<file path="config.mk">
export PLATFORM = ihp-sg13g2
export DESIGN_NAME = vga_timing_gen_flat
export DESIGN_NICKNAME = d
export VERILOG_FILES = /design/src/rtl/vga_timing_gen_if.sv /design/src/rtl/vga_timing_gen.sv /design/src/flat_wrapper.sv
export SDC_FILE = /design/constraint.sdc
export NUM_CORES = 1
export LEC_CHECK = 0
export BUFFER_PORTS_ARGS = -buffer_cell sg13g2_buf_2
export CAP_MARGIN = 20
export CELL_PAD_IN_SITES_DETAIL_PLACEMENT = 0
export CELL_PAD_IN_SITES_GLOBAL_PLACEMENT = 1
export CORE_MARGIN = 20
export CORE_UTILIZATION = 40
export DETAILED_ROUTE_END_ITERATION = 12
export HOLD_SLACK_MARGIN = 0.06
export PLACE_DENSITY = 0.8
export SLEW_MARGIN = 20
export SYNTH_ARGS = -nofsm -noshare
export SYNTH_HDL_FRONTEND = slang
export SYNTH_SLANG_ARGS = --single-unit
</file>
<file path="constraint.sdc">
create_clock -name clk_clk -period 1.4 [get_ports clk_clk]
set_input_delay 0.14 -clock clk_clk [delete_from_list [all_inputs] [get_ports clk_clk]]
set_output_delay 0.14 -clock clk_clk [all_outputs]
set_load 0.01 [all_outputs]
</file>
<file path="src/rtl/vga_timing_gen_if.sv">
// ---------------------------------------------------------------------------
// vga_timing_gen_if
// Bundle between the VGA timing/pixel stage and its neighbours.
//   master : the timing generator. It drives the coordinates, the tick, the
//            DAC colours, the syncs and the strobes. It receives the pixel
//            colour and the display enable.
//   slave  : the frame-buffer reader / pin side. It has the opposite
//            directions.
// Parameters:
//   COLOR_W : bits per colour channel
//   XW, YW  : coordinate widths. These must equal $clog2(H_TOTAL) and
//             $clog2(V_TOTAL) of the attached generator.
// ---------------------------------------------------------------------------
interface vga_timing_gen_if #(
  parameter int COLOR_W = 3,
  parameter int XW      = 10,
  parameter int YW      = 10
);
  logic               check_printting_export;
  logic [COLOR_W-1:0] pixel_r;
  logic [COLOR_W-1:0] pixel_g;
  logic [COLOR_W-1:0] pixel_b;
  logic [XW-1:0]      pixel_x;
  logic [YW-1:0]      pixel_y;
  logic               pixel_tick;
  logic [COLOR_W-1:0] color_r_readdata;
  logic [COLOR_W-1:0] color_g_readdata;
  logic [COLOR_W-1:0] color_b_readdata;
  logic               hsync_writeresponsevalid_n;
  logic               vsync_writeresponsevalid_n;
  logic               printting_writeresponsevalid_n;
  logic               frame_start;
  logic               line_start;

  modport master (
    input  check_printting_export, pixel_r, pixel_g, pixel_b,
    output pixel_x, pixel_y, pixel_tick,
    output color_r_readdata, color_g_readdata, color_b_readdata,
    output hsync_writeresponsevalid_n, vsync_writeresponsevalid_n,
    output printting_writeresponsevalid_n, frame_start, line_start
  );

  modport slave (
    output check_printting_export, pixel_r, pixel_g, pixel_b,
    input  pixel_x, pixel_y, pixel_tick,
    input  color_r_readdata, color_g_readdata, color_b_readdata,
    input  hsync_writeresponsevalid_n, vsync_writeresponsevalid_n,
    input  printting_writeresponsevalid_n, frame_start, line_start
  );
endinterface

</file>
<file path="src/rtl/vga_timing_gen.sv">
// ---------------------------------------------------------------------------
// vga_timing_gen
// Parametrised VGA timing generator and pixel-output register. It sits
// between the frame-buffer/sprite reader and the VGA DAC pins.
//
// Ports:
//   clk_clk     : system clock. One pixel lasts CLK_DIV clocks.
//   reset_reset : synchronous, active-high reset.
//   vga         : vga_timing_gen_if.master, carrying:
//     in  check_printting_export : display enable. When 0, colours are 0
//                                  and timing keeps running.
//     in  pixel_r/g/b            : colour for the current (pixel_x, pixel_y)
//     out pixel_x/pixel_y        : live h/v counters, with no latency
//     out pixel_tick             : high in the last clock of each pixel
//     out color_*_readdata       : registered colour to the DAC
//     out hsync/vsync_*_n        : registered syncs (HSYNC_POL/VSYNC_POL)
//     out printting_*_n          : registered active-video flag
//     out frame_start/line_start : one-clock strobes. Each is high in the
//                                  first clock in which the output register
//                                  holds pixel (0,0) or column 0.
//
// The output register is loaded on each tick. The syncs, colours and strobes
// therefore lag pixel_x/pixel_y by one pixel.
//
// Optional build macro VGA_TEST_PATTERN_EN: replaces pixel_r/g/b with eight
// vertical colour bars (bar index = h_cnt*8/H_ACTIVE). Bit 0 of the index
// drives red, bit 1 green and bit 2 blue. Blanking and the enable gating
// still apply.
// ---------------------------------------------------------------------------
module vga_timing_gen #(
  parameter int H_ACTIVE  = 640,
  parameter int H_FP      = 16,
  parameter int H_SYNC    = 96,
  parameter int H_BP      = 48,
  parameter int V_ACTIVE  = 480,
  parameter int V_FP      = 10,
  parameter int V_SYNC    = 2,
  parameter int V_BP      = 33,
  parameter int COLOR_W   = 3,
  parameter int HSYNC_POL = 0,
  parameter int VSYNC_POL = 0,
  parameter int CLK_DIV   = 2
) (
  input logic              clk_clk,
  input logic              reset_reset,
  vga_timing_gen_if.master vga
);

  localparam int H_TOTAL = H_ACTIVE + H_FP + H_SYNC + H_BP;
  localparam int V_TOTAL = V_ACTIVE + V_FP + V_SYNC + V_BP;
  localparam int XW      = $clog2(H_TOTAL);
  localparam int YW      = $clog2(V_TOTAL);
  localparam int DW      = (CLK_DIV > 1) ? $clog2(CLK_DIV) : 1;

  localparam logic [DW-1:0] DIV_LAST  = DW'(CLK_DIV - 1);
  localparam logic [DW-1:0] DIV_ONE   = DW'(1);
  localparam logic [XW-1:0] H_LAST    = XW'(H_TOTAL - 1);
  localparam logic [XW-1:0] X_ONE     = XW'(1);
  localparam logic [XW-1:0] H_ACT_END = XW'(H_ACTIVE);
  localparam logic [XW-1:0] HS_BEGIN  = XW'(H_ACTIVE + H_FP);
  localparam logic [XW-1:0] HS_END    = XW'(H_ACTIVE + H_FP + H_SYNC);
  localparam logic [YW-1:0] V_LAST    = YW'(V_TOTAL - 1);
  localparam logic [YW-1:0] Y_ONE     = YW'(1);
  localparam logic [YW-1:0] V_ACT_END = YW'(V_ACTIVE);
  localparam logic [YW-1:0] VS_BEGIN  = YW'(V_ACTIVE + V_FP);
  localparam logic [YW-1:0] VS_END    = YW'(V_ACTIVE + V_FP + V_SYNC);

  localparam logic HS_ACT   = (HSYNC_POL != 0) ? 1'b1 : 1'b0;
  localparam logic VS_ACT   = (VSYNC_POL != 0) ? 1'b1 : 1'b0;
  // The divider resets to 0. That is already the last phase when CLK_DIV is 1.
  localparam logic TICK_RST = (CLK_DIV == 1) ? 1'b1 : 1'b0;

  if (H_ACTIVE < 1 || H_FP < 1 || H_SYNC < 1 || H_BP < 1 ||
      V_ACTIVE < 1 || V_FP < 1 || V_SYNC < 1 || V_BP < 1 || CLK_DIV < 1) begin : g_bad_params
    $fatal(1, "vga_timing_gen: zero active/porch/sync value or CLK_DIV < 1");
  end

  logic [DW-1:0]      div_cnt_q, div_cnt_d;
  logic               tick_q, tick_d;
  logic [XW-1:0]      h_cnt_q, h_cnt_d;
  logic [YW-1:0]      v_cnt_q, v_cnt_d;
  logic               hsync_q, hsync_d;
  logic               vsync_q, vsync_d;
  logic               act_q, act_d;
  logic [COLOR_W-1:0] r_q, r_d;
  logic [COLOR_W-1:0] g_q, g_d;
  logic [COLOR_W-1:0] b_q, b_d;
  logic               line_start_q, line_start_d;
  logic               frame_start_q, frame_start_d;

  logic               active_s;
  logic               hs_on_s;
  logic               vs_on_s;
  logic [COLOR_W-1:0] src_r_s;
  logic [COLOR_W-1:0] src_g_s;
  logic [COLOR_W-1:0] src_b_s;

`ifdef VGA_TEST_PATTERN_EN
  localparam logic [XW+2:0] BAR_DIV = (XW+3)'(H_ACTIVE);
  logic [2:0] bar_s;

  // Bar index across the visible width. It is used only while h_cnt < H_ACTIVE.
  always_comb begin
    bar_s   = 3'({h_cnt_q, 3'b000} / BAR_DIV);
    src_r_s = {COLOR_W{bar_s[0]}};
    src_g_s = {COLOR_W{bar_s[1]}};
    src_b_s = {COLOR_W{bar_s[2]}};
  end
`else
  assign src_r_s = vga.pixel_r;
  assign src_g_s = vga.pixel_g;
  assign src_b_s = vga.pixel_b;
`endif

  // Decode the screen region from the live counters.
  always_comb begin
    active_s = (h_cnt_q < H_ACT_END) && (v_cnt_q < V_ACT_END);
    hs_on_s  = (h_cnt_q >= HS_BEGIN) && (h_cnt_q < HS_END);
    vs_on_s  = (v_cnt_q >= VS_BEGIN) && (v_cnt_q < VS_END);
  end

  // Next state for the divider, the pixel counters, the output register and
  // the strobes.
  always_comb begin
    div_cnt_d     = div_cnt_q;
    h_cnt_d       = h_cnt_q;
    v_cnt_d       = v_cnt_q;
    hsync_d       = hsync_q;
    vsync_d       = vsync_q;
    act_d         = act_q;
    r_d           = r_q;
    g_d           = g_q;
    b_d           = b_q;
    line_start_d  = 1'b0;
    frame_start_d = 1'b0;

    if (div_cnt_q == DIV_LAST) begin
      div_cnt_d = '0;
    end else begin
      div_cnt_d = div_cnt_q + DIV_ONE;
    end
    // Registering the decode of the next divider value gives the same timing
    // as decoding div_cnt directly.
    tick_d = (div_cnt_d == DIV_LAST);

    if (tick_q) begin
      if (h_cnt_q == H_LAST) begin
        h_cnt_d = '0;
        if (v_cnt_q == V_LAST) begin
          v_cnt_d = '0;
        end else begin
          v_cnt_d = v_cnt_q + Y_ONE;
        end
      end else begin
        h_cnt_d = h_cnt_q + X_ONE;
      end

      hsync_d = hs_on_s ? HS_ACT : ~HS_ACT;
      vsync_d = vs_on_s ? VS_ACT : ~VS_ACT;
      act_d   = active_s;

      if (active_s && vga.check_printting_export) begin
        r_d = src_r_s;
        g_d = src_g_s;
        b_d = src_b_s;
      end else begin
        r_d = '0;
        g_d = '0;
        b_d = '0;
      end

      // The strobe is high only in the one clock after the loading tick.
      line_start_d  = (h_cnt_q == '0);
      frame_start_d = (h_cnt_q == '0) && (v_cnt_q == '0);
    end else begin
      line_start_d  = 1'b0;
      frame_start_d = 1'b0;
    end
  end

  // State update with a synchronous active-high reset.
  always_ff @(posedge clk_clk) begin
    if (reset_reset) begin
      div_cnt_q     <= '0;
      tick_q        <= TICK_RST;
      h_cnt_q       <= '0;
      v_cnt_q       <= '0;
      hsync_q       <= ~HS_ACT;
      vsync_q       <= ~VS_ACT;
      act_q         <= 1'b0;
      r_q           <= '0;
      g_q           <= '0;
      b_q           <= '0;
      line_start_q  <= 1'b0;
      frame_start_q <= 1'b0;
    end else begin
      div_cnt_q     <= div_cnt_d;
      tick_q        <= tick_d;
      h_cnt_q       <= h_cnt_d;
      v_cnt_q       <= v_cnt_d;
      hsync_q       <= hsync_d;
      vsync_q       <= vsync_d;
      act_q         <= act_d;
      r_q           <= r_d;
      g_q           <= g_d;
      b_q           <= b_d;
      line_start_q  <= line_start_d;
      frame_start_q <= frame_start_d;
    end
  end

  assign vga.pixel_x                        = h_cnt_q;
  assign vga.pixel_y                        = v_cnt_q;
  assign vga.pixel_tick                     = tick_q;
  assign vga.color_r_readdata               = r_q;
  assign vga.color_g_readdata               = g_q;
  assign vga.color_b_readdata               = b_q;
  assign vga.hsync_writeresponsevalid_n     = hsync_q;
  assign vga.vsync_writeresponsevalid_n     = vsync_q;
  assign vga.printting_writeresponsevalid_n = act_q;
  assign vga.frame_start                    = frame_start_q;
  assign vga.line_start                     = line_start_q;

endmodule
</file>
<file path="src/flat_wrapper.sv">
// flat-port wrapper written by rule: the top's interface ports become plain ports
module vga_timing_gen_flat 
#(
  parameter int H_ACTIVE  = 640,
  parameter int H_FP      = 16,
  parameter int H_SYNC    = 96,
  parameter int H_BP      = 48,
  parameter int V_ACTIVE  = 480,
  parameter int V_FP      = 10,
  parameter int V_SYNC    = 2,
  parameter int V_BP      = 33,
  parameter int COLOR_W   = 3,
  parameter int HSYNC_POL = 0,
  parameter int VSYNC_POL = 0,
  parameter int CLK_DIV   = 2
)
  (clk_clk, reset_reset, vga_check_printting_export, vga_pixel_r, vga_pixel_g, vga_pixel_b, vga_pixel_x, vga_pixel_y, vga_pixel_tick, vga_color_r_readdata, vga_color_g_readdata, vga_color_b_readdata, vga_hsync_writeresponsevalid_n, vga_vsync_writeresponsevalid_n, vga_printting_writeresponsevalid_n, vga_frame_start, vga_line_start);
  vga_timing_gen_if #(.COLOR_W(COLOR_W)) vga_i ();
  input logic clk_clk;
  input logic reset_reset;
  input wire logic [$bits(vga_i.check_printting_export)-1:0] vga_check_printting_export;
  input wire logic [$bits(vga_i.pixel_r)-1:0] vga_pixel_r;
  input wire logic [$bits(vga_i.pixel_g)-1:0] vga_pixel_g;
  input wire logic [$bits(vga_i.pixel_b)-1:0] vga_pixel_b;
  output wire logic [$bits(vga_i.pixel_x)-1:0] vga_pixel_x;
  output wire logic [$bits(vga_i.pixel_y)-1:0] vga_pixel_y;
  output wire logic [$bits(vga_i.pixel_tick)-1:0] vga_pixel_tick;
  output wire logic [$bits(vga_i.color_r_readdata)-1:0] vga_color_r_readdata;
  output wire logic [$bits(vga_i.color_g_readdata)-1:0] vga_color_g_readdata;
  output wire logic [$bits(vga_i.color_b_readdata)-1:0] vga_color_b_readdata;
  output wire logic [$bits(vga_i.hsync_writeresponsevalid_n)-1:0] vga_hsync_writeresponsevalid_n;
  output wire logic [$bits(vga_i.vsync_writeresponsevalid_n)-1:0] vga_vsync_writeresponsevalid_n;
  output wire logic [$bits(vga_i.printting_writeresponsevalid_n)-1:0] vga_printting_writeresponsevalid_n;
  output wire logic [$bits(vga_i.frame_start)-1:0] vga_frame_start;
  output wire logic [$bits(vga_i.line_start)-1:0] vga_line_start;
  assign vga_i.check_printting_export = vga_check_printting_export;
  assign vga_i.pixel_r = vga_pixel_r;
  assign vga_i.pixel_g = vga_pixel_g;
  assign vga_i.pixel_b = vga_pixel_b;
  assign vga_pixel_x = vga_i.pixel_x;
  assign vga_pixel_y = vga_i.pixel_y;
  assign vga_pixel_tick = vga_i.pixel_tick;
  assign vga_color_r_readdata = vga_i.color_r_readdata;
  assign vga_color_g_readdata = vga_i.color_g_readdata;
  assign vga_color_b_readdata = vga_i.color_b_readdata;
  assign vga_hsync_writeresponsevalid_n = vga_i.hsync_writeresponsevalid_n;
  assign vga_vsync_writeresponsevalid_n = vga_i.vsync_writeresponsevalid_n;
  assign vga_printting_writeresponsevalid_n = vga_i.printting_writeresponsevalid_n;
  assign vga_frame_start = vga_i.frame_start;
  assign vga_line_start = vga_i.line_start;
  vga_timing_gen #(.H_ACTIVE(H_ACTIVE), .H_FP(H_FP), .H_SYNC(H_SYNC), .H_BP(H_BP), .V_ACTIVE(V_ACTIVE), .V_FP(V_FP), .V_SYNC(V_SYNC), .V_BP(V_BP), .COLOR_W(COLOR_W), .HSYNC_POL(HSYNC_POL), .VSYNC_POL(VSYNC_POL), .CLK_DIV(CLK_DIV)) u_core (.clk_clk(clk_clk), .reset_reset(reset_reset), .vga(vga_i));
endmodule
</file>
<file path="ihp-sg13g2_excerpts/config.mk">
# Some lines of ihp-sg13g2/config.mk
# The design's config.mk overrides what is set with ?=.
export DONT_USE_CELLS += \
sg13g2_lgcp_1 \
sg13g2_sighold \
sg13g2_slgcp_1 \
sg13g2_dfrbp_2
export IO_PLACER_V ?= Metal2
export IO_PLACER_H ?= Metal3
export MIN_ROUTING_LAYER    ?= Metal2
export MAX_ROUTING_LAYER    ?= Metal5
</file>
<file path="ihp-sg13g2_excerpts/tech.lef">
# Some lines of ihp-sg13g2/lef/sg13g2_tech.lef
LAYER Metal2
  TYPE ROUTING ;
  DIRECTION VERTICAL ;
  PITCH 0.48 ;
  WIDTH 0.20 ;
END Metal2
LAYER Metal3
  TYPE ROUTING ;
  DIRECTION HORIZONTAL ;
  PITCH 0.42 ;
  WIDTH 0.20 ;
END Metal3
LAYER Metal4
  TYPE ROUTING ;
  DIRECTION VERTICAL ;
  PITCH 0.48 ;
  WIDTH 0.20 ;
END Metal4
LAYER Metal5
  TYPE ROUTING ;
  DIRECTION HORIZONTAL ;
  PITCH 0.42 ;
  WIDTH 0.20 ;
END Metal5
# Some lines of ihp-sg13g2/lef/sg13g2_stdcell.lef
SITE CoreSite
  CLASS CORE ;
  SIZE 0.48 BY 3.78 ;
END CoreSite
</file>
<file path="ihp-sg13g2_excerpts/setRC.tcl">
# Some lines of ihp-sg13g2/setRC.tcl
# kohm/um and pF/um, for estimates until the routed wires are extracted.
set_layer_rc -layer Metal2 -resistance 2.53519E-03 -capacitance 1.69121E-04
set_layer_rc -layer Metal3 -resistance 1.54329E-03 -capacitance 1.82832E-04
set_layer_rc -layer Metal4 -resistance 6.31424E-04 -capacitance 1.66454E-04
set_layer_rc -layer Metal5 -resistance 6.84051E-04 -capacitance 8.57431E-05
set_wire_rc -signal -resistance 2.07259E-03 -capacitance 1.73072E-04
set_wire_rc -clock -resistance 2.48603E-03 -capacitance 1.44812E-04
</file>
<file path="ihp-sg13g2_excerpts/cells.lib">
/* An excerpt, not the whole library; the values are those that the flow read. Cells: for some kinds
   of gate, the type with the most instances after synthesis of the first run. Some cells of the
   worst setup path after layout of the first run are included. Delay tables are given for some arcs
   of that path, cut to the rows and columns near its slews and loads. Other cells, attributes and
   tables are omitted. */
/* ihp-sg13g2/lib/sg13g2_stdcell_typ_1p20V_25C.lib */
library (sg13g2_stdcell_typ_1p20V_25C) {
  delay_model : table_lookup;
  capacitive_load_unit (1,pf);
  leakage_power_unit : "1pW";
  time_unit : "1ns";
  voltage_unit : "1V";
  input_threshold_pct_fall : 50;
  input_threshold_pct_rise : 50;
  nom_temperature : 25;
  nom_voltage : 1.2;
  output_threshold_pct_fall : 50;
  output_threshold_pct_rise : 50;
  slew_lower_threshold_pct_fall : 20;
  slew_lower_threshold_pct_rise : 20;
  slew_upper_threshold_pct_fall : 80;
  slew_upper_threshold_pct_rise : 80;
  operating_conditions (sg13g2_stdcell_typ_1p20V_25C) {
    process : 1;
    temperature : 25;
    voltage : 1.2;
  }
  lu_table_template (TIMING_DELAY_7x7ds1) {
    variable_1 : input_net_transition;
    variable_2 : total_output_net_capacitance;
  }
  cell (sg13g2_a21oi_1) {
    area : 9.072;
    pin (Y) {
      direction : "output";
      function : "!((A1*A2)+B1)";
      max_capacitance : 0.3;
      timing () {
        related_pin : "A2";
        timing_sense : negative_unate;
        timing_type : combinational;
        cell_rise (TIMING_DELAY_7x7ds1) {
          index_1 ("0.0186, 0.0966, 0.174");
          index_2 ("0.001, 0.0234");
          values ( \
            "0.0549455, 0.186451", \
            "0.0831245, 0.219637", \
            "0.100136, 0.247476" \
          );
        }
      }
    }
    pin (A1) {
      direction : "input";
      capacitance : 0.00301392;
    }
    pin (A2) {
      direction : "input";
      capacitance : 0.00304949;
    }
    pin (B1) {
      direction : "input";
      capacitance : 0.00287829;
    }
  }
  cell (sg13g2_and4_1) {
    area : 14.5152;
    pin (X) {
      direction : "output";
      function : "(A*B*C*D)";
      max_capacitance : 0.3;
      timing () {
        related_pin : "C";
        timing_sense : positive_unate;
        timing_type : combinational;
        cell_rise (TIMING_DELAY_7x7ds1) {
          index_1 ("0.0966, 0.174");
          index_2 ("0.001, 0.0234, 0.039");
          values ( \
            "0.163985, 0.247489, 0.292928", \
            "0.185561, 0.270213, 0.315775" \
          );
        }
      }
    }
    pin (A) {
      direction : "input";
      capacitance : 0.00236977;
    }
    pin (B) {
      direction : "input";
      capacitance : 0.00249579;
    }
    pin (C) {
      direction : "input";
      capacitance : 0.00249119;
    }
    pin (D) {
      direction : "input";
      capacitance : 0.00249915;
    }
  }
  cell (sg13g2_buf_1) {
    area : 7.2576;
    pin (X) {
      direction : "output";
      function : "A";
      max_capacitance : 0.3;
      timing () {
        related_pin : "A";
        timing_sense : positive_unate;
        timing_type : combinational;
        cell_rise (TIMING_DELAY_7x7ds1) {
          index_1 ("0.0186, 0.0966");
          index_2 ("0.001, 0.0234, 0.039");
          values ( \
            "0.0497009, 0.115315, 0.158891", \
            "0.0829743, 0.149228, 0.192875" \
          );
        }
      }
    }
    pin (A) {
      direction : "input";
      capacitance : 0.00226339;
    }
  }
  cell (sg13g2_dfrbpq_1) {
    area : 48.9888;
    cell_leakage_power : 510.516;
    pin (Q) {
      direction : "output";
      function : "IQ";
      max_capacitance : 0.3;
    }
    pin (CLK) {
      direction : "input";
      capacitance : 0.00276968;
    }
    pin (D) {
      direction : "input";
      capacitance : 0.00141962;
    }
    pin (RESET_B) {
      direction : "input";
      capacitance : 0.00508666;
    }
    ff (IQ,IQN) {
      clear : "RESET_B'";
      clocked_on : "CLK";
      next_state : "D";
    }
  }
  cell (sg13g2_nand2_1) {
    area : 7.2576;
    cell_leakage_power : 81.2456;
    pin (Y) {
      direction : "output";
      function : "!(A*B)";
      max_capacitance : 0.3;
    }
    pin (A) {
      direction : "input";
      capacitance : 0.00288593;
    }
    pin (B) {
      direction : "input";
      capacitance : 0.00297812;
    }
  }
  cell (sg13g2_o21ai_1) {
    area : 9.072;
    cell_leakage_power : 126.64;
    pin (Y) {
      direction : "output";
      function : "!((A1+A2)*B1)";
      max_capacitance : 0.3;
    }
    pin (A1) {
      direction : "input";
      capacitance : 0.00337155;
    }
    pin (A2) {
      direction : "input";
      capacitance : 0.0033406;
    }
    pin (B1) {
      direction : "input";
      capacitance : 0.00320963;
    }
  }
  cell (sg13g2_or3_1) {
    area : 12.7008;
    pin (X) {
      direction : "output";
      function : "(A+B+C)";
      max_capacitance : 0.3;
      timing () {
        related_pin : "B";
        timing_sense : positive_unate;
        timing_type : combinational;
        cell_fall (TIMING_DELAY_7x7ds1) {
          index_1 ("0.0966, 0.174");
          index_2 ("0.001, 0.0234");
          values ( \
            "0.156272, 0.231527", \
            "0.177169, 0.254006" \
          );
        }
      }
    }
    pin (A) {
      direction : "input";
      capacitance : 0.00259423;
    }
    pin (B) {
      direction : "input";
      capacitance : 0.00252763;
    }
    pin (C) {
      direction : "input";
      capacitance : 0.00240308;
    }
  }
}
</file>
The excerpt's cells in the synthesized netlist of the first run
{ "synth_cell_usage": {"columns": ["cell_type", "n", "area_um2"], "rows": [
  ["dfrbpq_1", 35, 1714.6],
  ["o21ai_1", 20, 181.4],
  ["nand2_1", 17, 123.4],
  ["a21oi_1", 11, 99.8],
  ["and4_1", 6, 87.1],
  ["buf_1", 6, 43.5],
  ["or3_1", 2, 25.4],
  ["types not in the excerpt (21)", 86, 854.5],
  ["total", 183, 3129.8]
]} }

Worst setup path after layout of the first run, arc by arc
Extracted parasitics: loads include the wires, and delays are computed at the effective capacitance, not at the whole load.
{ "layout_path_start": {"path_kind": "reg2reg", "launch_clock_arrival_ns": 0.2239} }
{ "layout_path_arcs": {"columns": ["cell_type", "pins", "edge_in_out", "input_wire_delay_ns", "input_transition_ns", "load_pF", "cell_delay_ns", "out_arrival_ns"], "rows": [
  ["dfrbpq_1", "CLK to Q", "rise to rise", 0.0000, 0.0398, 0.0296, 0.2489, 0.4728],
  ["and4_1", "C to X", "rise to rise", 0.0001, 0.1255, 0.0092, 0.2025, 0.6754],
  ["buf_1", "A to X", "rise to rise", 0.0001, 0.0612, 0.0359, 0.1684, 0.8440],
  ["nand4_1", "C to Y", "rise to fall", 0.0009, 0.1519, 0.0106, 0.1986, 1.0435],
  ["or3_1", "B to X", "fall to fall", 0.0001, 0.1634, 0.0041, 0.1850, 1.2285],
  ["a21oi_1", "A2 to Y", "fall to rise", 0.0000, 0.0386, 0.0030, 0.0742, 1.3028]
]} }
{ "layout_path_end": {"t_arrival_ns": 1.3028, "required_time_ns": 1.5008, "slack_ns": 0.1980} }

==> flow_summary.json, run 1 <==
{
  "status": "completed",
  "placed_area_sq_um": 3780,
  "tapCellCount": 0,
  "grt-ovfl-total": 0,
  "worst_slew_pin_slew_ns": 0.235,
  "fp.dieH_um": 128,
  "fmax_ghz": 0.832,
  "grt.total_usage_pct": 5.26,
  "placed_cells": 265,
  "rsz0062_at_grt": "false",
  "critPathLaunchType": "register",
  "nFillCells": 429,
  "gp_congestion": 0.538,
  "fin_cells": 280,
  "cts-htree-levels": 3,
  "fin_ws_ns": 0.198,
  "numClockSinks": 35,
  "clock_path_buffers": 2,
  "syn_avg_cell_area_sq_um": 17.1,
  "setup_viol": 0,
  "cp.required_ns": 1.50,
  "antenna_found_initial": 0,
  "num_vias": 1438,
  "worstPathArrival_ns": 1.30,
  "die_area_sq_um": 16500,
  "cts_tree": "built",
  "drv_slew": 0,
  "cts_root_buffer": "buf_4",
  "power_mw": 1.94,
  "crit-reg2reg-launch": "u_core.vga.pixel_x[0]$_SDFFE_PP0P_",
  "final_nets": 289,
  "holdWs_ns": 0.0860,
  "grt_first_pass_wirelength_um": 9280,
  "max-cap-violations": 0,
  "drt_wl_total_um": 5800,
  "grt_max_degree": 9,
  "fp.dieW_um": 128,
  "synthCells": 183,
  "drcViolationCount": 0,
  "hp-start": "vga_pixel_r[0]",
  "netlist-cell-type-count": 28,
  "ys_ff_latch": 35,
  "crit_fanout": 7,
  "layout_commonest_cell": "buf_2",
  "holdPathEnd": "u_core.vga.color_r_readdata[0]$_SDFFE_PP0P_",
  "layout-drive-gt1-share_pct": 21.8,
  "first_pass_iters": 4,
  "p_leak_nw": 224,
  "max-slew-margin-rel_pct": 90.6,
  "hold_depth": 3,
  "cts_setup_buffers": 0,
  "power_density_nw_per_um2": 490,
  "io_buffer_count": 46,
  "skew_ns": 0.00384,
  "final_area_sq_um": 3960,
  "synthesis.area_sq_um": 3130,
  "final-hold-violation-count": 0,
  "wl_per_cell_um": 20.7,
  "dp_worst_setup_slack_ns": 0.197,
  "fin_crit_sh_pct": 85.9,
  "area_growth_pct": 26.5,
  "num_antenna_cells": 0,
  "finish.utilization_pct": 54.2,
  "pin_count": 47,
  "viasPerCell": 5.14,
  "end_kind": "register",
  "final_cell_mix": "46 x buf_2, 35 x dfrbpq_1, 35 x tiehi",
  "path_class": "reg2reg",
  "yosysWarnings": 1,
  "drv_fanout": 0,
  "start_util_pct": 42.8,
  "r2r_cells": 5,
  "drt_iter0_markers": 66,
  "row_count": 22,
  "post_cts_resize_count": 0,
  "rrSetupSlack_ns": 0.20,
  "min_period_ns": 1.20,
  "peakVddDrop_uv": 3590,
  "dp_hpwl_um": 4590,
  "r2r-end": "u_core.vga.pixel_y[0]$_SDFFE_PP0P_",
  "cts.hold.buffers_added": 0,
  "grt_pass1_vias": 1546,
  "cts_buffers": 9,
  "hp-class": "in2reg",
  "ant_nets": 0,
  "fp.coreArea_sq_um": 7300,
  "tns_ns": 0,
  "path_clk_slew_ns": 0.04,
  "clk_latency_ns": 0.23,
  "seq_area_frac_synth_pct": 54.8
}
[state kept, by name, indices dropped and copies added (netlist names)]
name,cells
u_core.vga.printting_writeresponsevalid_n,1
u_core.vga.vsync_writeresponsevalid_n,1
u_core.vga.color_g_readdata,3
u_core.vga.pixel_y,10
u_core.vga.pixel_x,10
u_core.vga.color_b_readdata,3
u_core.vga.color_r_readdata,3
u_core.div_cnt_q,1
u_core.vga.frame_start,1
u_core.vga.hsync_writeresponsevalid_n,1
u_core.vga.line_start,1
[cell families after synthesis]
| family | count (synthesis) | synth area share [%] |
|---|---|---|
| AO/OA/AOI/OAI | 34 | 10.2 |
| buffers and inverters | 24 | 5.39 |
| XOR/XNOR | 10 | 4.64 |
| flip-flops | 35 | 54.8 |
| AND/OR/NAND/NOR | 79 | 24.8 |
| other | 1 | 0.232 |
[worst max-delay path: stages, from the launching register on]
cell and delay (ns):
dfrbpq_1 0.25, and4_1 0.20, buf_1 0.17, nand4_1 0.20
or3_1 0.18, a21oi_1 0.07
[synth_stat cells]
cell,count,share of area (%)
a21o_1,1,0.41
a21oi_1,11,3.2
a221oi_1,1,0.46
a22oi_1,1,0.35
and2_1,4,1.2
and3_1,2,0.81
and4_1,6,2.8
buf_1,6,1.4
buf_4,1,0.46
buf_8,1,0.75
dfrbpq_1,35,55
inv_1,16,2.8
nand2_1,17,3.9
nand3_1,6,1.7
nand3b_1,3,1.2
nand4_1,7,2.4
nor2_1,13,3.0
nor2b_1,1,0.29
nor3_1,6,1.7
nor3_2,1,0.52
nor4_1,4,1.4
o21ai_1,20,5.8
or2_1,2,0.58
or3_1,2,0.81
or3_2,5,2.3
tiehi,1,0.23
xnor2_1,5,2.3
xor2_1,5,2.3
[per-layer routing]
| layer | part of all wire (%) | wire length [um] | GRT usage [%] | vias to the layer above |
|---|---|---|---|---|
| Metal5 | 0 | 0 | 0 | - |
| Metal4 | 0.71 | 41 | 0 | 0 |
| Metal2 | 51 | 2950 | 12.4 | 616 |
| Metal1 | - | - | - | 818 |
| Metal3 | 48 | 2810 | 9.02 | 4 |
[where the power goes]
group | internal [mW] | total, mW | switching, mW
logic | 0.0337 | 0.0810 | 0.0473
clock network | 0.246 | 0.478 | 0.232
registers | 1.37 | 1.38 | 0.0103
[final cells by class]
cell class / count / area (sq um) / share of cell area, %
Clock buffer: 9 / 131 / 3.30
Clock inverter: 5 / 27.2 / 0.687
Inverter: 16 / 87.1 / 2.20
Multi-Input combinational cell: 123 / 1240 / 31.3
Sequential cell: 35 / 1710 / 43.3
Tie cell: 35 / 254 / 6.42
Timing Repair Buffer: 57 / 506 / 12.8
[how the worst max path moves through the flow]
stage	from	end	slack (ns)	cells after the start
floorplan	u_core.vga.pixel_x[0]$_SDFFE_PP0P_	u_core.vga.pixel_y[3]$_SDFFE_PP0P_	0.21	6
global placement	u_core.vga.pixel_x[0]$_SDFFE_PP0P_	u_core.vga.pixel_y[0]$_SDFFE_PP0P_	0.19	5
detailed placement	u_core.vga.pixel_x[0]$_SDFFE_PP0P_	u_core.vga.pixel_y[0]$_SDFFE_PP0P_	0.20	5
CTS	u_core.vga.pixel_x[0]$_SDFFE_PP0P_	u_core.vga.pixel_y[0]$_SDFFE_PP0P_	0.18	5
global route	u_core.vga.pixel_x[0]$_SDFFE_PP0P_	u_core.vga.pixel_y[0]$_SDFFE_PP0P_	0.09	5
finish	u_core.vga.pixel_x[0]$_SDFFE_PP0P_	u_core.vga.pixel_y[0]$_SDFFE_PP0P_	0.20	5
No activity file was read; power rests on OpenSTA's default activity.
==> inputs of run 2 (changes only) <==
- MAX_ROUTING_LAYER: default -> Metal4
==> flow_summary.json, run 2 (synthesis results as in run 1) <==
{
  "status": "completed",
  "final-hold-violation-count": 0,
  "worst_slew_pin_slew_ns": 0.224,
  "max-slew-margin-rel_pct": 91.1,
  "peakVddDrop_uv": 3580,
  "critPathLaunchType": "register",
  "placed_cells": 265,
  "hold_depth": 3,
  "area_growth_pct": 26.5,
  "cts-htree-levels": 3,
  "dr_wl_metal4_um": 37,
  "grt.total_usage_pct": 7.32,
  "hp-class": "in2reg",
  "fp.dieW_um": 128,
  "grt-ovfl-total": 0,
  "first_pass_iters": 4,
  "pin_count": 47,
  "power.internal_mw": 1.65,
  "tns_ns": 0,
  "io_buffer_count": 46,
  "cts.hold.buffers_added": 0,
  "path_class": "reg2reg",
  "drv_slew": 0,
  "dr_wl_metal3_um": 2810,
  "drt_iter0_markers": 93,
  "path_delay_family": "simple AND/OR/NAND/NOR gates",
  "num_antenna_cells": 0,
  "grt_pass1_vias": 1559,
  "path_cells": "and4_1 > buf_1 > nand4_1 > or3_1 > a21oi_1",
  "post_cts_resize_count": 0,
  "cp_slowest_cell": "dfrbpq_1",
  "clk_latency_ns": 0.23,
  "cts_setup_buffers": 0,
  "crit_fanout": 7,
  "worstPathArrival_ns": 1.30,
  "wirelength_metal2_um": 2950,
  "ant_nets": 0,
  "max_stage_delay_ns": 0.25,
  "rsz0062_at_grt": "false",
  "gp_congestion": 0.669,
  "path_clk_slew_ns": 0.04,
  "row_count": 22,
  "layout_commonest_cell": "buf_2",
  "r2r-end": "u_core.vga.pixel_y[0]$_SDFFE_PP0P_",
  "drv_fanout": 0,
  "drcViolationCount": 0,
  "seqPwrFrac_pct": 71.2,
  "crit-reg2reg-launch": "u_core.vga.pixel_x[0]$_SDFFE_PP0P_",
  "swShare_pct": 14.8,
  "crit_buf_inv": 1,
  "pwr-share-clk_pct": 24.6,
  "final_area_sq_um": 3960,
  "cts_buffers": 9,
  "tapCellCount": 0,
  "crit_path_start": "u_core.vga.pixel_x[0]$_SDFFE_PP0P_",
  "cts_tree": "built",
  "fp.dieH_um": 128,
  "fmax_ghz": 0.830,
  "fin_crit_sh_pct": 86.0,
  "power_mw": 1.94,
  "num_vias": 1444,
  "power_density_nw_per_um2": 489,
  "holdPathEnd": "u_core.vga.color_r_readdata[0]$_SDFFE_PP0P_",
  "r2r_cells": 5,
  "hp-start": "vga_pixel_r[0]",
  "p_leak_nw": 224,
  "clock_path_buffers": 2,
  "dp_hpwl_um": 4590,
  "placed_area_sq_um": 3780,
  "final_cell_mix": "46 x buf_2, 35 x dfrbpq_1, 35 x tiehi",
  "holdWs_ns": 0.0858,
  "wl_per_cell_um": 20.7,
  "max-cap-violations": 0,
  "grt_max_degree": 9,
  "drt_wl_total_um": 5810,
  "fp.coreArea_sq_um": 7300,
  "combPwrFrac_pct": 4.2,
  "rrSetupSlack_ns": 0.20,
  "die_area_sq_um": 16500,
  "start_util_pct": 42.8,
  "fin_cells": 280,
  "setup_viol": 0,
  "skew_ns": 0.00403,
  "min_period_ns": 1.20,
  "end_kind": "register",
  "numClockSinks": 35,
  "cts_root_buffer": "buf_4",
  "final_nets": 289,
  "p_sw_uw": 287,
  "antenna_found_initial": 0,
  "cp.required_ns": 1.50,
  "viasPerCell": 5.16,
  "layout-drive-gt1-share_pct": 21.8,
  "grt_first_pass_wirelength_um": 9260
}
-- run 2: cell counts in the layout (fill, tap and decap cells not counted) --
Identical to the previous run, type by type.
-- run 2: per-layer routing --
layer,GRT usage [%],share of wire (%),vias to the layer above
Metal1,-,-,817
Metal4,0,0.64,0
Metal5,-,0,-
Metal2,12.6,51,621
Metal3,8.89,48,6
-- run 2: cell type report --
| class | count | area, sq um |
|---|---|---|
| timing repair buffer | 57 | 506 |
| clock buffer | 9 | 131 |
| multi-input combinational | 123 | 1240 |
| sequential | 35 | 1710 |
| inverter | 16 | 87.1 |
| clock inverter | 5 | 27.2 |
| fill | 429 | 3350 |
| tie | 35 | 254 |
-- run 2: per-stage QoR --
stage          setup WS, ns  util [%]
2_1_floorplan         0.213         -
3_5_place_dp          0.197      51.8
4_1_cts               0.185      54.0
3_3_place_gp          0.192      51.8
6_report              0.196      54.2
5_1_grt              0.0867      54.2
-- run 2: worst max path at each step --
| stage | endpoint | cells past startpoint |
|---|---|---|
| 6_report | u_core.vga.pixel_y[0]$_SDFFE_PP0P_ | 5 |
| 5_1_grt | u_core.vga.pixel_y[0]$_SDFFE_PP0P_ | 5 |
| 4_1_cts | u_core.vga.pixel_y[0]$_SDFFE_PP0P_ | 5 |
| 3_5_place_dp | u_core.vga.pixel_y[0]$_SDFFE_PP0P_ | 5 |
| 3_3_place_gp | u_core.vga.pixel_y[0]$_SDFFE_PP0P_ | 5 |
| 2_1_floorplan | u_core.vga.pixel_y[3]$_SDFFE_PP0P_ | 6 |
-- run 2: power by group through the flow --
stage | logic [mW] | clock network, mW | registers [mW]
6_report | 0.0811 | 0.476 | 1.38
4_1_cts | 0.0803 | 0.493 | 1.38
3_3_place_gp | 0.0789 | 0 | 1.39
5_1_grt | 0.0918 | 0.536 | 1.38
3_5_place_dp | 0.0799 | 0 | 1.40
2_1_floorplan | 0.0379 | 0 | 1.40
-- run 2: worst reg2reg max path, stage by stage, from the launching register on --
cell and delay, ns:
dfrbpq_1 0.25, and4_1 0.20, buf_1 0.17, nand4_1 0.20, or3_1 0.19, a21oi_1 0.07
==> inputs of run 3 (changes only) <==
- GPL_TIMING_DRIVEN: default -> 0
==> flow_summary.json, run 3 (synthesis results as in run 1) <==
{
  "status": "completed",
  "placed_cells": 269,
  "fp.dieH_um": 128,
  "layout_commonest_cell": "buf_2",
  "dp_hpwl_um": 4960,
  "path_class": "reg2reg",
  "final-hold-violation-count": 0,
  "max_stage_delay_ns": 0.25,
  "cts_tree": "built",
  "fin_crit_sh_pct": 95.2,
  "peakVddDrop_uv": 4530,
  "antenna_found_initial": 0,
  "crit_buf_inv": 3,
  "end_kind": "register",
  "final_cell_mix": "47 x buf_2, 35 x tiehi, 33 x dfrbpq_1",
  "max-cap-violations": 0,
  "clk_latency_ns": 0.22,
  "drt_iter0_markers": 54,
  "hp-class": "in2reg",
  "power_density_nw_per_um2": 485,
  "numClockSinks": 35,
  "layout-drive-gt1-share_pct": 23.2,
  "drv_fanout": 0,
  "wirelength_metal2_um": 3330,
  "p_leak_nw": 220,
  "clock_path_buffers": 2,
  "tns_ns": 0,
  "fp.coreArea_sq_um": 7300,
  "dr_wl_metal4_um": 65,
  "nFillCells": 427,
  "grt-ovfl-total": 0,
  "path_cells": "and2_1 > buf_1 > nand4_1 > buf_1 > buf_1 > or3_2 > a21oi_1",
  "crit_fanout": 7,
  "fmax_ghz": 0.751,
  "ant_nets": 0,
  "worstPathArrival_ns": 1.42,
  "critPathLaunchType": "register",
  "cts-htree-levels": 3,
  "tapCellCount": 0,
  "start_util_pct": 42.8,
  "crit_top_cell": "buf_1",
  "final_nets": 294,
  "io_buffer_count": 46,
  "grt.total_usage_pct": 7.85,
  "grt_first_pass_wirelength_um": 9880,
  "min_period_ns": 1.33,
  "viasPerCell": 5.24,
  "worst_slew_pin_slew_ns": 0.201,
  "num_antenna_cells": 0,
  "setup_viol": 0,
  "cp_slowest_cell": "dfrbpq_1",
  "cp.required_ns": 1.49,
  "fin_cells": 285,
  "area_growth_pct": 28.3,
  "fp.dieW_um": 128,
  "row_count": 22,
  "power_mw": 1.95,
  "skew_ns": 0.00338,
  "path_clk_slew_ns": 0.04,
  "wl_per_cell_um": 22.3,
  "cts_root_buffer": "buf_4",
  "cts.hold.buffers_added": 0,
  "die_area_sq_um": 16500,
  "drt_wl_total_um": 6350,
  "path_delay_family": "simple AND/OR/NAND/NOR gates",
  "dr_wl_metal3_um": 2950,
  "drv_slew": 0,
  "grt_max_degree": 9,
  "pin_count": 47,
  "grt_pass1_vias": 1568,
  "cts_buffers": 9,
  "highest_layer": "Metal4",
  "first_pass_iters": 4,
  "num_vias": 1492,
  "drcViolationCount": 0,
  "gp_congestion": 0.666,
  "max-slew-margin-rel_pct": 92.0,
  "rsz0062_at_grt": "false"
}
==> run 3: path summary, 6_finish.rpt <==
| check | startpoint | slack (ns) | depth (start not counted) | end |
|---|---|---|---|---|
| worst max-delay path | u_core.vga.pixel_x[4]$_SDFFE_PP0P_ | 0.07 | 7 | u_core.vga.pixel_y[6]$_SDFFE_PP0P_ |
| worst min-delay path | vga_pixel_r[0] | 0.09 | 3 | u_core.vga.color_r_readdata[0]$_SDFFE_PP0P_ |
| worst max register to register | u_core.vga.pixel_x[4]$_SDFFE_PP0P_ | 0.07 | 7 | u_core.vga.pixel_y[6]$_SDFFE_PP0P_ |
| worst min register to register | u_core.vga.color_b_readdata[1]$_SDFFE_PP0P_ | 0.28 | 2 | u_core.vga.color_b_readdata[1]$_SDFFE_PP0P_ |
==> run 3: per-layer routing <==
metal | up-vias | track usage [%]
Metal5 | - | -
Metal4 | 0 | 0
Metal3 | 8 | 9.53
Metal2 | 660 | 13.5
Metal1 | 824 | -
==> run 3: power breakdown <==
part / total (mW) / switching, mW / internal [mW]
clock network: 0.483 / 0.237 / 0.246
registers: 1.38 / 0.0102 / 1.37
logic: 0.0838 / 0.0502 / 0.0336
total: 1.95 / 0.298 / 1.65
==> run 3: worst register-to-register path: stages (launching register included) <==
cell and delay (ns):
dfrbpq_1 0.25, and2_1 0.12, buf_1 0.13, nand4_1 0.21, buf_1 0.12, buf_1 0.10
or3_2 0.19, a21oi_1 0.08
==> run 3: through the flow <==
stage / hold slack (ns) / utilization, % / cell area, sq um / worst slack (ns)
after floorplan: 0.246 / - / 3380 / 0.213
after global placement: 0.271 / 51.9 / 3790 / -0.00365
after detailed placement: 0.277 / 52.5 / 3840 / -0.125
after CTS: 0.0736 / 54.8 / 4000 / 0.0449
after global routing: 0.0652 / 55.0 / 4020 / 0.00827
final: 0.0868 / 55.0 / 4020 / 0.0677
==> run 3: layout make-up <==
| class | instances | area (sq um) | share of cell area, % |
|---|---|---|---|
| tie cells | 35 | 254 | 6.33 |
| plain buffers | 8 | 81.6 | 2.03 |
| clock buffers | 9 | 131 | 3.25 |
| clock inverters | 5 | 27.2 | 0.678 |
| flip-flops and latches | 35 | 1720 | 42.8 |
| repair buffers | 54 | 477 | 11.9 |
| multi-input cells | 123 | 1240 | 30.9 |
| inverters | 16 | 87.1 | 2.17 |
==> run 3: what timing repair did <==
item                                   CTS  global route
setup buffers                            1             1
setup endpoints to repair                7             7
resized for setup                        0             3
endpoints found under the hold margin    0             0
pin swaps                                0             1
